--- config.mk ---
export PLATFORM = asap7
export DESIGN_NAME = uart_alici
export DESIGN_NICKNAME = d
export VERILOG_FILES = /design/src/rtl/uart_alici.sv
export SDC_FILE = /design/constraint.sdc
export NUM_CORES = 1
export LEC_CHECK = 0
export BUFFER_PORTS_ARGS = -buffer_cell BUFx4_ASAP7_75t_R
export CORE_MARGIN = 1
export CORE_UTILIZATION = 30
export CORNER = TC
export CTS_BUF_LIST = BUFx4_ASAP7_75t_R
export DETAILED_ROUTE_END_ITERATION = 8
export GPL_TIMING_DRIVEN = 1
export PLACE_DENSITY_LB_ADDON = 0.12
export SYNTH_ARGS = -nofsm -noshare
export SYNTH_HDL_FRONTEND = slang
export SYNTH_SLANG_ARGS = --single-unit
--- constraint.sdc ---
# times in ps, capacitances in fF
create_clock -name clk_i -period 1190 [get_ports clk_i]
set_clock_uncertainty 5 [all_clocks]
set_input_delay 119 -clock clk_i [delete_from_list [all_inputs] [get_ports clk_i]]
set_output_delay 119 -clock clk_i [all_outputs]
set_load 3 [all_outputs]
--- src/rtl/uart_alici.sv ---
// 8N1 UART receiver with mid-bit sampling and a receive FIFO drained by a
// valid/consume handshake. Framing errors and overruns are one-cycle pulses.
module uart_alici #(
    parameter int FIFO_DERINLIK = 8
) (
    input  logic                           clk_i,
    input  logic                           rst_i,
    input  logic                           rx_en_i,
    input  logic                           rx_i,
    input  logic [15:0]                    baud_div_i,
    output logic [7:0]                     veri_o,
    output logic                           veri_gecerli_o,
    input  logic                           tuket_i,
    output logic [$clog2(FIFO_DERINLIK):0] doluluk_o,
    output logic                           cerceve_hata_o,
    output logic                           tasma_o
);

    localparam int AW = $clog2(FIFO_DERINLIK);
    localparam logic [AW:0] DERINLIK_W = (AW+1)'(FIFO_DERINLIK);

    typedef enum logic [1:0] {
        BOSTA = 2'd0,
        BASLA = 2'd1,
        VERI  = 2'd2,
        DUR   = 2'd3
    } durum_t;

    durum_t      durum_q;
    logic        rx_m_q;
    logic        rx_s_q;
    logic [15:0] sayac_q;
    logic [2:0]  bit_idx_q;
    logic [7:0]  kaydirma_q;
    logic        cerceve_hata_q;
    logic        tasma_q;

    logic [7:0]  mem_q [FIFO_DERINLIK];
    logic [AW:0] rd_q;
    logic [AW:0] wr_q;
    logic [AW:0] rd_d;
    logic [AW:0] wr_d;
    logic [7:0]  veri_q;
    logic [7:0]  veri_d;
    logic        gecerli_q;
    logic [AW:0] doluluk_q;

    logic [15:0] period_s;
    logic        bitti_s;
    logic        push_req_s;
    logic        stop_hata_s;
    logic        bos_s;
    logic        dolu_s;
    logic        pop_s;
    logic        push_ok_s;

    // Two-flop synchronizer; both stages reset to the idle line level
    always_ff @(posedge clk_i) begin
        if (rst_i) begin
            rx_m_q <= 1'b1;
            rx_s_q <= 1'b1;
        end else begin
            rx_m_q <= rx_i;
            rx_s_q <= rx_m_q;
        end
    end

    // Bit timing, stop-bit decisions and FIFO handshake terms
    always_comb begin
        period_s    = (durum_q == BASLA) ? {1'b0, baud_div_i[15:1]} : baud_div_i;
        bitti_s     = (sayac_q == (period_s - 16'd1));
        push_req_s  = rx_en_i && (durum_q == DUR) && bitti_s && rx_s_q;
        stop_hata_s = rx_en_i && (durum_q == DUR) && bitti_s && !rx_s_q;
        bos_s       = (wr_q == rd_q);
        dolu_s      = ((wr_q - rd_q) == DERINLIK_W);
        pop_s       = tuket_i && !bos_s;
        // A pop in the same cycle frees the slot, so a full FIFO can still accept
        push_ok_s   = push_req_s && (!dolu_s || pop_s);
        rd_d        = rd_q + {{AW{1'b0}}, pop_s};
        wr_d        = wr_q + {{AW{1'b0}}, push_ok_s};
    end

    // Receive state machine with registered error pulses
    always_ff @(posedge clk_i) begin
        if (rst_i) begin
            durum_q        <= BOSTA;
            sayac_q        <= 16'd0;
            bit_idx_q      <= 3'd0;
            kaydirma_q     <= 8'h00;
            cerceve_hata_q <= 1'b0;
            tasma_q        <= 1'b0;
        end else begin
            cerceve_hata_q <= stop_hata_s;
            tasma_q        <= push_req_s && !push_ok_s;
            case (durum_q)
                BOSTA: begin
                    sayac_q   <= 16'd0;
                    bit_idx_q <= 3'd0;
                    if (rx_en_i && !rx_s_q) begin
                        durum_q <= BASLA;
                    end
                end
                BASLA: begin
                    if (!rx_en_i) begin
                        durum_q <= BOSTA;
                        sayac_q <= 16'd0;
                    end else if (bitti_s) begin
                        sayac_q <= 16'd0;
                        durum_q <= rx_s_q ? BOSTA : VERI;
                    end else begin
                        sayac_q <= sayac_q + 16'd1;
                    end
                end
                VERI: begin
                    if (!rx_en_i) begin
                        durum_q <= BOSTA;
                        sayac_q <= 16'd0;
                    end else if (bitti_s) begin
                        sayac_q               <= 16'd0;
                        kaydirma_q[bit_idx_q] <= rx_s_q;
                        bit_idx_q             <= bit_idx_q + 3'd1;
                        if (bit_idx_q == 3'd7) begin
                            durum_q <= DUR;
                        end
                    end else begin
                        sayac_q <= sayac_q + 16'd1;
                    end
                end
                DUR: begin
                    if (!rx_en_i || bitti_s) begin
                        durum_q <= BOSTA;
                        sayac_q <= 16'd0;
                    end else begin
                        sayac_q <= sayac_q + 16'd1;
                    end
                end
                default: begin
                    durum_q   <= BOSTA;
                    sayac_q   <= 16'd0;
                    bit_idx_q <= 3'd0;
                end
            endcase
        end
    end

    // Next FIFO head; a byte pushed into the head slot bypasses the array
    always_comb begin
        if (wr_d == rd_d) begin
            veri_d = 8'h00;
        end else if (push_ok_s && (rd_d[AW-1:0] == wr_q[AW-1:0])) begin
            veri_d = kaydirma_q;
        end else begin
            veri_d = mem_q[rd_d[AW-1:0]];
        end
    end

    // FIFO storage array
    always_ff @(posedge clk_i) begin
        if (push_ok_s) begin
            mem_q[wr_q[AW-1:0]] <= kaydirma_q;
        end
    end

    // FIFO pointers and registered bus-side outputs
    always_ff @(posedge clk_i) begin
        if (rst_i) begin
            rd_q      <= '0;
            wr_q      <= '0;
            veri_q    <= 8'h00;
            gecerli_q <= 1'b0;
            doluluk_q <= '0;
        end else begin
            rd_q      <= rd_d;
            wr_q      <= wr_d;
            veri_q    <= veri_d;
            gecerli_q <= (wr_d != rd_d);
            doluluk_q <= wr_d - rd_d;
        end
    end

    assign veri_o         = veri_q;
    assign veri_gecerli_o = gecerli_q;
    assign doluluk_o      = doluluk_q;
    assign cerceve_hata_o = cerceve_hata_q;
    assign tasma_o        = tasma_q;

endmodule

==> flow_metrics.py <==
metrics = {
    "run_status": {
        "run_status": "finished clean",
    },
    "worst_setup_path": {
        "cp.arrival_ps": 831,
        "criticalPathCategory": "reg2reg",
        "crit_fanout": 23,
        "required_ps": 1247,
        "start_kind": "flip-flop",
        "cp-end-kind": "flip-flop",
    },
    "clocking": {
        "post_cts_resize_count": 0,
        "cts.sinks": 118,
        "clockRootBuffer": "BUFx4",
        "clk_latency_ps": 76,
        "cts_hold_buf": 0,
        "clk_path_buf_depth": 2,
        "cts_made_buffers": 17,
        "h-tree-depth": 4,
        "cts_tree": "built",
        "post-cts-setup-buffers": 0,
        "clk_pin_slew_worst_paths_ps": 22,
    },
    "finish": {
        "fin_area_um2": 111,
        "antenna_cells": 0,
        "n_fill_cell": 1640,
        "multi_input_area_um2": 62.1,
        "drive_gt1_frac": 0.345,
        "layout.nets": 865,
        "final_core_util": 0.324,
        "regArea_um2": 34.4,
        "area_growth_pct": 5.64,
    },
    "sta": {
        "min_period_ps": 774,
        "max_slew_margin": 0.293,
        "rsz0062_at_grt": "false",
        "finalSetupViolations": 0,
        "final.setup.tns_ps": 0,
        "maxSlewViolCount": 0,
        "hold_viol": 0,
        "fmax_mhz": 1290,
        "fin_crit_sh": 0.650,
        "tightest_slew_ps": 226,
    },
    "synthesis": {
        "async_flop_share": 0,
        "yosys_warnings": 1,
        "synth_seq_area_share": 0.328,
        "yosys.area.top_type": "DFFHQNx1",
        "synthCells": 846,
        "synthFlopType": "DFFHQNx1",
        "synth_cell_types": 38,
        "syn_area_per_cell_um2": 0.124,
        "synth_area_leaders": "DFFHQNx1, NAND2x1, OA21x2",
        "synth_common_cells": "DFFHQNx1, NAND2x1, INVx1",
        "synth_area_um2": 105,
        "syn-num-nets": 868,
        "yosysMostFrequentCell": "DFFHQNx1",
        "synth_seq_cells": 118,
        "synth_top_area_frac": 0.328,
    },
    "die": {
        "dieArea_um2": 428,
        "die_w_um": 20.7,
        "initial_core_util": 0.306,
        "dieHeight_um": 20.7,
        "coreArea_um2": 342,
        "row_count": 68,
        "io-pin-count": 36,
    },
    "route": {
        "drc_errors": 0,
        "vias": 7025,
        "viasPerCell": 7.08,
        "first_iter_violations": 115,
        "first_pass_iters": 4,
        "drt_wl_total_um": 2360,
        "postRouteAntennaNets": 0,
        "drt-wirelength-per-cell_um": 2.38,
    },
    "global_routing": {
        "grt_use_m4": 0.0186,
        "top_usage_layer": "M2",
        "grt_pass1_wl_um": 3590,
        "groute.usage.overall": 0.0676,
        "grt_overflow": 0,
        "grt_pass1_vias": 6393,
        "gr-usage-m2": 0.153,
        "grt_use_m3": 0.141,
        "grt_start_max_net_pins": 51,
    },
    "run": {
        "cap_violations": 0,
    },
    "power_and_ir_drop": {
        "switching_share": 0.268,
        "ir_worst_vdd_mv": 0.664,
        "p_leak_nw": 108,
        "pwr-share-comb": 0.074,
        "p_clk_frac": 0.373,
        "seqPwrFrac": 0.553,
        "p_sw_mw": 0.0567,
        "p_int_mw": 0.155,
        "p_per_area_mw_per_mm2": 1910,
    },
    "hold_path": {
        "hold_path.class": "reg2reg",
    },
    "placement": {
        "gp_congestion": 0.555,
        "place_area_um2": 108,
        "port_buffers": 35,
        "hpwl_um": 1720,
    },
}
==> metrics by stage <==
stage / total power [mW] / setup slack, ps / hold slack [ps] / instances
after floorplan: 0.134 / 524 / 40.7 / 846
after global placement: 0.138 / 430 / 42.2 / 960
after detailed placement: 0.138 / 420 / 41.5 / 960
after CTS: 0.214 / 420 / 41.3 / 992
after global routing: 0.218 / 387 / 42.8 / 992
final: 0.211 / 416 / 41.0 / 992
==> cell usage in the layout, fill, tap and decap left out, types with 2 or more instances in the layout <==
cell type / count
AND5x1: 9
NOR2x1: 16
AO221x1: 4
AOI21x1: 29
OR3x1: 45
XNOR2x2: 30
AND2x2: 47
OR4x1: 20
NAND2x1: 113
AO21x1: 32
OAI21x1: 7
XOR2x2: 23
BUFx4: 52
INVx3: 3
OA21x2: 51
INVx5: 2
AO211x2: 2
INVx2: 8
OA211x2: 42
INVx1: 82
DFFHQNx1: 118
NOR3x1: 5
AOI211x1: 5
OR5x1: 9
AO32x1: 4
AND3x1: 35
OR2x2: 24
INVx4: 2
AND4x1: 21
AO31x2: 4
AOI221x1: 2
==> per-layer routing <==
metal	up-vias	wire length (um)
M5	0	30
M3	196	1190
M2	3910	1040
M6	0	0
M4	34	97
M1	2885	-
M7	-	0
==> path summary, 6_finish.rpt <==
kind | startpoint | endpoint | slack [ps] | depth (start not counted)
hold / removal | rx_m_q | rx_s_q | 41 | 1
setup reg to reg | durum_q[0] | veri_o[3] | 416 | 11
setup / recovery | durum_q[0] | veri_o[3] | 416 | 11
hold reg to reg | rx_m_q | rx_s_q | 41 | 1
==> layout make-up <==
type | instances | area share
Inverter | 83 | 0.0331
Clock buffer | 17 | 0.0157
Clock inverter | 15 | 0.0100
Timing Repair Buffer | 36 | 0.0331
Multi-Input combinational cell | 587 | 0.561
Sequential cell | 118 | 0.311
Tap cell | 136 | 0.0358
==> critical path: stages (launching register included) <==
cell      delay, ps
DFFHQNx1        115
INVx1           111
NAND2x1          79
AO221x1          42
OA211x2          33
XNOR2x2          36
OR5x1            50
OR5x1           104
XOR2x2           65
XNOR2x1          26
AO21x1           42
AND4x1           40
==> power by group through the flow <==
stage	combinational, mW	sequential [mW]	clock (mW)
floorplan	0.0124	0.122	0
global placement	0.0158	0.122	0
detailed placement	0.0157	0.122	0
CTS	0.0157	0.117	0.0810
global route	0.0164	0.117	0.0848
finish	0.0156	0.117	0.0790
==> state kept, by name, summed over array words and instances, names as in the netlist <==
| signal | cells |
|---|---|
| bit_idx_q | 3 |
| cerceve_hata_o | 1 |
| doluluk_o | 4 |
| durum_q | 2 |
| kaydirma_q | 8 |
| mem_q | 64 |
| rd_q | 4 |
| rx_m_q | 1 |
| rx_s_q | 1 |
| sayac_q | 16 |
| tasma_o | 1 |
| veri_gecerli_o | 1 |
| veri_o | 8 |
| wr_q | 4 |
==> cell families (layout without fill, tap and decap cells) <==
| kind of cell | Yosys count | count (layout) | share of synthesized area |
|---|---|---|---|
| XOR/XNOR | 54 | 54 | 0.0828 |
| adder cells (fa/ha/maj) | 1 | 1 | 0.00195 |
| AO/OA/AOI/OAI | 186 | 186 | 0.204 |
| AND/OR/NAND/NOR | 346 | 346 | 0.304 |
| buffers and inverters | 141 | 151 | 0.0785 |
| flip-flops | 118 | 118 | 0.328 |
No activity file was read; power rests on OpenSTA's default activity.
